**src/rtl/seg_display_drv_if.sv**
```systemverilog
// Result handshake between the ALU and the display driver.
//   value : W-bit two's-complement result from the ALU
//   valid : one-cycle strobe, value is new
//   busy  : driver is converting; valid is ignored while high
// master = producer (ALU side), slave = seg_display_drv.
interface seg_display_drv_if #(
  parameter int unsigned W = 8
);
  logic [W-1:0] value;
  logic         valid;
  logic         busy;

  modport master (output value, output valid, input busy);
  modport slave  (input value, input valid, output busy);
endinterface

```
**src/rtl/seg_display_drv.sv**
```systemverilog
// Display output stage: converts the signed ALU result to decimal with a
// sequential double-dabble engine and scans it onto a 4-digit multiplexed
// 7-segment display (digit 3 carries the minus sign).
// Ports:
//   clk      : system clock, rising edge
//   rst      : asynchronous active-high reset
//   bus      : value/valid in, busy out (slave modport)
//   anodes   : active-low digit enables, anodes[0] = rightmost digit
//   segments : active-low {dp,g,f,e,d,c,b,a}, dp always off
module seg_display_drv #(
  parameter int unsigned W           = 8,
  parameter int unsigned REFRESH_DIV = 50000
) (
  input  logic                  clk,
  input  logic                  rst,
  seg_display_drv_if.slave      bus,
  output logic [3:0]            anodes,
  output logic [7:0]            segments
);

  localparam int unsigned IW  = $clog2(W + 1);
  localparam int unsigned RW  = (REFRESH_DIV > 1) ? $clog2(REFRESH_DIV) : 1;
  localparam int unsigned BW  = 12;
  localparam int unsigned SHW = BW + W;

  typedef enum logic [1:0] {IDLE, CONV, DONE} state_t;

  state_t          state, state_nxt;
  logic [W-1:0]    mag, mag_nxt;
  logic            neg, neg_nxt;
  logic [BW-1:0]   bcd, bcd_nxt, bcd_adj;
  logic [IW-1:0]   iter, iter_nxt;
  logic [BW-1:0]   disp_bcd, disp_bcd_nxt;
  logic            disp_neg, disp_neg_nxt;
  logic            busy_q, busy_nxt;
  logic [SHW-1:0]  dd_shift;

  logic [RW-1:0]   ref_cnt;
  logic [1:0]      dig_idx;
  logic [3:0]      anodes_nxt;
  logic [7:0]      segments_nxt;

  assign bus.busy = busy_q;

  function automatic logic [7:0] seg_code(input logic [3:0] d);
    case (d)
      4'd0:    seg_code = 8'hC0;
      4'd1:    seg_code = 8'hF9;
      4'd2:    seg_code = 8'hA4;
      4'd3:    seg_code = 8'hB0;
      4'd4:    seg_code = 8'h99;
      4'd5:    seg_code = 8'h92;
      4'd6:    seg_code = 8'h82;
      4'd7:    seg_code = 8'hF8;
      4'd8:    seg_code = 8'h80;
      4'd9:    seg_code = 8'h90;
      default: seg_code = 8'hFF;
    endcase
  endfunction

  // Double-dabble correction: add 3 to every nibble >= 5 before shifting.
  always_comb begin
    bcd_adj = bcd;
    for (int n = 0; n < 3; n++) begin
      if (bcd[n*4 +: 4] >= 4'd5) bcd_adj[n*4 +: 4] = bcd[n*4 +: 4] + 4'd3;
    end
    dd_shift = {bcd_adj, mag} << 1;
  end

  // FSM state and datapath registers.
  always_ff @(posedge clk or posedge rst) begin
    if (rst) begin
      state    <= IDLE;
      mag      <= '0;
      neg      <= 1'b0;
      bcd      <= '0;
      iter     <= '0;
      disp_bcd <= '0;
      disp_neg <= 1'b0;
      busy_q   <= 1'b0;
    end else begin
      state    <= state_nxt;
      mag      <= mag_nxt;
      neg      <= neg_nxt;
      bcd      <= bcd_nxt;
      iter     <= iter_nxt;
      disp_bcd <= disp_bcd_nxt;
      disp_neg <= disp_neg_nxt;
      busy_q   <= busy_nxt;
    end
  end

  // Next-state and datapath updates.
  always_comb begin
    state_nxt    = state;
    mag_nxt      = mag;
    neg_nxt      = neg;
    bcd_nxt      = bcd;
    iter_nxt     = iter;
    disp_bcd_nxt = disp_bcd;
    disp_neg_nxt = disp_neg;
    case (state)
      IDLE: begin
        // busy_q is still high for the one IDLE cycle after DONE.
        if (bus.valid && !busy_q) begin
          neg_nxt   = bus.value[W-1];
          // W-bit negate: the most negative input maps to 2^(W-1).
          mag_nxt   = bus.value[W-1] ? W'(-bus.value) : bus.value;
          bcd_nxt   = '0;
          iter_nxt  = '0;
          state_nxt = CONV;
        end
      end
      CONV: begin
        bcd_nxt  = dd_shift[SHW-1:W];
        mag_nxt  = dd_shift[W-1:0];
        iter_nxt = iter + IW'(1);
        if (iter == IW'(W - 1)) state_nxt = DONE;
      end
      DONE: begin
        disp_bcd_nxt = bcd;
        disp_neg_nxt = neg;
        state_nxt    = IDLE;
      end
      default: state_nxt = IDLE;
    endcase
    busy_nxt = (state != IDLE) || (state_nxt != IDLE);
  end

  // Free-running digit scan.
  always_ff @(posedge clk or posedge rst) begin
    if (rst) begin
      ref_cnt <= '0;
      dig_idx <= 2'd0;
    end else if (ref_cnt == RW'(REFRESH_DIV - 1)) begin
      ref_cnt <= '0;
      dig_idx <= dig_idx + 2'd1;
    end else begin
      ref_cnt <= ref_cnt + RW'(1);
    end
  end

  // Digit content with leading-zero blanking.
  always_comb begin
    anodes_nxt   = ~(4'b0001 << dig_idx);
    segments_nxt = 8'hFF;
    case (dig_idx)
      2'd0: segments_nxt = seg_code(disp_bcd[3:0]);
      2'd1: segments_nxt = (disp_bcd[11:4] == 8'd0) ? 8'hFF : seg_code(disp_bcd[7:4]);
      2'd2: segments_nxt = (disp_bcd[11:8] == 4'd0) ? 8'hFF : seg_code(disp_bcd[11:8]);
      2'd3: segments_nxt = disp_neg ? 8'hBF : 8'hFF;
      default: segments_nxt = 8'hFF;
    endcase
  end

  always_ff @(posedge clk or posedge rst) begin
    if (rst) begin
      anodes   <= 4'b1111;
      segments <= 8'hFF;
    end else begin
      anodes   <= anodes_nxt;
      segments <= segments_nxt;
    end
  end

endmodule
```
**src/flat_wrapper.sv**
```systemverilog
// flat-port wrapper written by rule: the top's interface ports become plain ports
module seg_display_drv_flat 
#(
  parameter int unsigned W           = 8,
  parameter int unsigned REFRESH_DIV = 50000
)
  (clk, rst, anodes, segments, bus_value, bus_valid, bus_busy);
  seg_display_drv_if #(.W(W)) bus_i ();
  input  logic clk;
  input  logic rst;
  output logic [3:0] anodes;
  output logic [7:0] segments;
  input wire logic [$bits(bus_i.value)-1:0] bus_value;
  input wire logic [$bits(bus_i.valid)-1:0] bus_valid;
  output wire logic [$bits(bus_i.busy)-1:0] bus_busy;
  assign bus_i.value = bus_value;
  assign bus_i.valid = bus_valid;
  assign bus_busy = bus_i.busy;
  seg_display_drv #(.W(W), .REFRESH_DIV(REFRESH_DIV)) u_core (.clk(clk), .rst(rst), .bus(bus_i), .anodes(anodes), .segments(segments));
endmodule
```
**config.mk**
```make
export PLATFORM = asap7
export DESIGN_NAME = seg_display_drv_flat
export DESIGN_NICKNAME = d
export VERILOG_FILES = /design/src/rtl/seg_display_drv_if.sv /design/src/rtl/seg_display_drv.sv /design/src/flat_wrapper.sv
export SDC_FILE = /design/constraint.sdc
export NUM_CORES = 1
export LEC_CHECK = 0
export BUFFER_PORTS_ARGS = -buffer_cell BUFx2_ASAP7_75t_R
export CORE_UTILIZATION = 61
export CORNER = TC
export CTS_CLUSTER_SIZE = 14
export DETAILED_ROUTE_END_ITERATION = 10
export GPL_ROUTABILITY_DRIVEN = 0
export GPL_TIMING_DRIVEN = 0
export MAX_ROUTING_LAYER = M5
export PLACE_DENSITY = 0.82
export REMOVE_ABC_BUFFERS = 1
export SLEW_MARGIN = 20
export SYNTH_ARGS = -nofsm -noshare
export SYNTH_HDL_FRONTEND = slang
export SYNTH_SLANG_ARGS = --single-unit
```
**constraint.sdc**
```tcl
# times in ps, capacitances in fF
create_clock -name clk -period 400 [get_ports clk]
set_clock_uncertainty 15 [all_clocks]
set_input_delay 80 -clock clk [delete_from_list [all_inputs] [get_ports clk]]
set_output_delay 80 -clock clk [all_outputs]
set_load 0.5 [all_outputs]
```
==> impl_metrics.json <==
{
  "status": "finished, final reports clean",
  "post-route-period-util": 0.931,
  "power.leakage_nw": 43.3,
  "hp-class": "input pin to async pin",
  "synthSimpleGateAreaFrac": 0.200,
  "synthAdderAreaFrac": 0,
  "layout-drive-gt1-share": 0.233,
  "ys_seq_elements": 70,
  "avgSynthCellArea_sq_um": 0.142,
  "synth_xor_area_frac": 0.0669,
  "grt_usage": 0.107,
  "clkPwrFrac": 0.157,
  "ys_seq_area_frac": 0.456,
  "ys_types": 29,
  "clock_latency_ps": 64,
  "cts.htree.levels": 3,
  "area_growth_syn_to_layout_pct": 12.5,
  "worstSetupPathType": "register to register",
  "place_hpwl_um": 645,
  "grt_pass1_vias": 3397,
  "routedLengthm2_um": 319,
  "synth_top_area_frac": 0.456,
  "row_count": 35,
  "vias_per_cell": 6.77,
  "yosys_warnings": 1,
  "max-clock-path-buffers": 2,
  "io_pins": 24,
  "finalSetupViolations": 0,
  "r2r-start": "u_core.state[1]",
  "path_clk_slew_ps": 33,
  "grt_max_degree": 36,
  "m3WireLength_um": 462,
  "wl_m4_um": 80,
  "pwr-share-comb": 0.457,
  "dieArea_sq_um": 139,
  "final_nets": 499,
  "slew_headroom": 0.621,
  "ff2ff_path_depth": 5,
  "rsz0062_at_grt": "no",
  "synth-main-ff-cell": "DFFASRHQNx1",
  "slew_viol_final": 0,
  "syn_inst": 409,
  "synthTopCellsByCount": "DFFASRHQNx1 (70), INVx1 (47), AO21x1 (36), NAND2x1 (28), OR3x1 (28)",
  "setup_tns_ps": 0,
  "nFillCells": 479,
  "hold_violations": 0,
  "multiInputGateArea_sq_um": 27.7,
  "start_util": 0.634,
  "num_vias": 3812,
  "crit_required_ps": 429,
  "seq_area_sq_um": 26.5,
  "drc_errors": 0,
  "core_sq_um": 91.9,
  "die-height_um": 11.8,
  "routedWlPerCell_um": 1.56,
  "swShare": 0.394,
  "drtIter0Drc": 170,
  "fin_util": 0.713,
  "ff2ff_setup_slack_ps": 27,
  "min_period_ps": 373,
  "drt_first_pass_iters": 3,
  "startpoint_type": "register",
  "die_width_um": 11.8,
  "final_area_sq_um": 65.5,
  "startpoint": "u_core.state[1]",
  "crit_fanout": 15,
  "synth_comb_area_leader": "compound AO/OA/AOI/OAI gates",
  "cts-buffers-inserted": 9,
  "synth_top_area_cell": "DFFASRHQNx1",
  "ctsRootBufferMaster": "BUFx2",
  "synth-compound-area-share": 0.207,
  "cts_tree": "done",
  "p_int_uw": 556,
  "diodes": 0,
  "dpl-instance-area_sq_um": 63.6,
  "crit_path_end_kind": "register",
  "peakVddDrop_mv": 4.38,
  "cp.arrival_ps": 401,
  "drt-total-wl_um": 876,
  "power_frac_seq": 0.386,
  "drtAntennaViolNets": 0,
  "maxCapViolCount": 0,
  "clock-sinks": 70,
  "yosysMostFrequentCell": "DFFASRHQNx1",
  "regToRegEndpoint": "u_core.mag[6]",
  "synth_area_leaders": "DFFASRHQNx1 (46%), AO21x1 (5.4%), OA21x2 (4.7%)",
  "async_reset_ff_frac": 1.00,
  "io_buffers": 22,
  "grt_overflow_total": 0,
  "p_sw_uw": 361,
  "synth_area_sq_um": 58.2,
  "grt_pass1_wl_um": 1520,
  "max_freq_mhz": 2680,
  "tightest_slew_ps": 121,
  "p_per_area_mw_per_mm2": 14000,
  "postCtsSetupBuffers": 0
}
==> critical path, stage by stage (launching register included) <==
cell         delay, ps
DFFASRHQNx1        108
AND4x1              92
INVx1               39
AND2x2              43
AO32x1              39
AOI21x1             13
==> cells in the final DEF, fill, tap and decap left out, types with 3 or more instances in the layout <==
master / n
DFFASRHQNx1: 70
OR2x2: 7
XNOR2x2: 12
AO21x1: 36
AND4x1: 9
AO32x1: 8
OAI22x1: 8
AND3x1: 13
BUFx2: 33
OR4x1: 11
NAND2x1: 27
AOI21x1: 7
OR3x1: 28
OAI21x1: 17
AND2x2: 10
OA211x2: 6
NOR2x1: 15
XNOR2x1: 3
OA21x2: 27
TIEHIx1: 71
XOR2x2: 9
INVx1: 46
BUFx10: 3
==> how the worst max path moves through the flow <==
stage	end	slack, ps	cells after the start
2_1_floorplan	u_core.anodes[0]	20	1
3_3_place_gp	u_core.segments[4]	-62	2
3_5_place_dp	u_core.mag[6]	15	5
4_1_cts	u_core.mag[6]	16	5
5_1_grt	u_core.mag[6]	17	5
6_report	u_core.mag[6]	27	5
==> registers in the layout (all words and copies together), names as in the netlist <==
register / count
u_core.anodes: 4
u_core.disp_bcd: 12
u_core.dig_idx: 2
u_core.neg: 1
u_core.iter: 4
u_core.segments: 7
u_core.disp_neg: 1
u_core.ref_cnt: 16
u_core.mag: 8
u_core.bus.busy: 1
u_core.bcd: 12
u_core.state: 2
==> kinds of logic (layout without fill, tap and decap cells) <==
kind of cell | Yosys count | after routing
AND/OR/NAND/NOR | 127 | 127
AO/OA/AOI/OAI | 113 | 113
buffers and inverters | 74 | 88
flip-flops | 70 | 70
XOR/XNOR | 24 | 24
other | 1 | 71
==> power groups by stage <==
| stage | sequential, mW | combinational (mW) | clock (mW) |
|---|---|---|---|
| floorplan | 0.348 | 0.365 | 0 |
| global placement | 0.358 | 0.409 | 0 |
| detailed placement | 0.360 | 0.416 | 0 |
| CTS | 0.354 | 0.417 | 0.144 |
| global route | 0.361 | 0.441 | 0.151 |
| finish | 0.354 | 0.419 | 0.144 |
==> through the flow <==
stage	std cells	hold WS, ps	setup WS (ps)	power (mW)
final	563	13.9	27.5	0.917
after global routing	563	8.51	16.8	0.953
after CTS	563	13.0	15.9	0.915
after detailed placement	546	41.5	15.5	0.776
after global placement	544	40.7	-62.3	0.767
after floorplan	452	38.2	19.9	0.714
==> final cells by class <==
type                       instances  share of cell area
clock buffer                      15              0.0258
clock inverter                     1             0.00111
inverter                          47              0.0318
multi-input combinational        264               0.422
sequential                        70               0.405
tap                               70              0.0312
tie                               71              0.0474
timing repair buffer              25              0.0354
==> metal layers <==
| layer | up-vias | share of wire | track usage |
|---|---|---|---|
| M6 | 0 | 0 | - |
| M2 | 2129 | 0.36 | 0.189 |
| M1 | 1480 | - | - |
| M5 | 0 | 0.015 | 0.0221 |
| M3 | 189 | 0.53 | 0.169 |
| M7 | - | 0 | - |
| M4 | 14 | 0.091 | 0.0225 |
==> repair_timing <==
item	in CTS	in global routing
hold buffers	1	0
setup endpoints to repair	0	1
resized for setup	0	1
endpoints found under the hold margin	5	0
(Power assumes the default switching activity.)
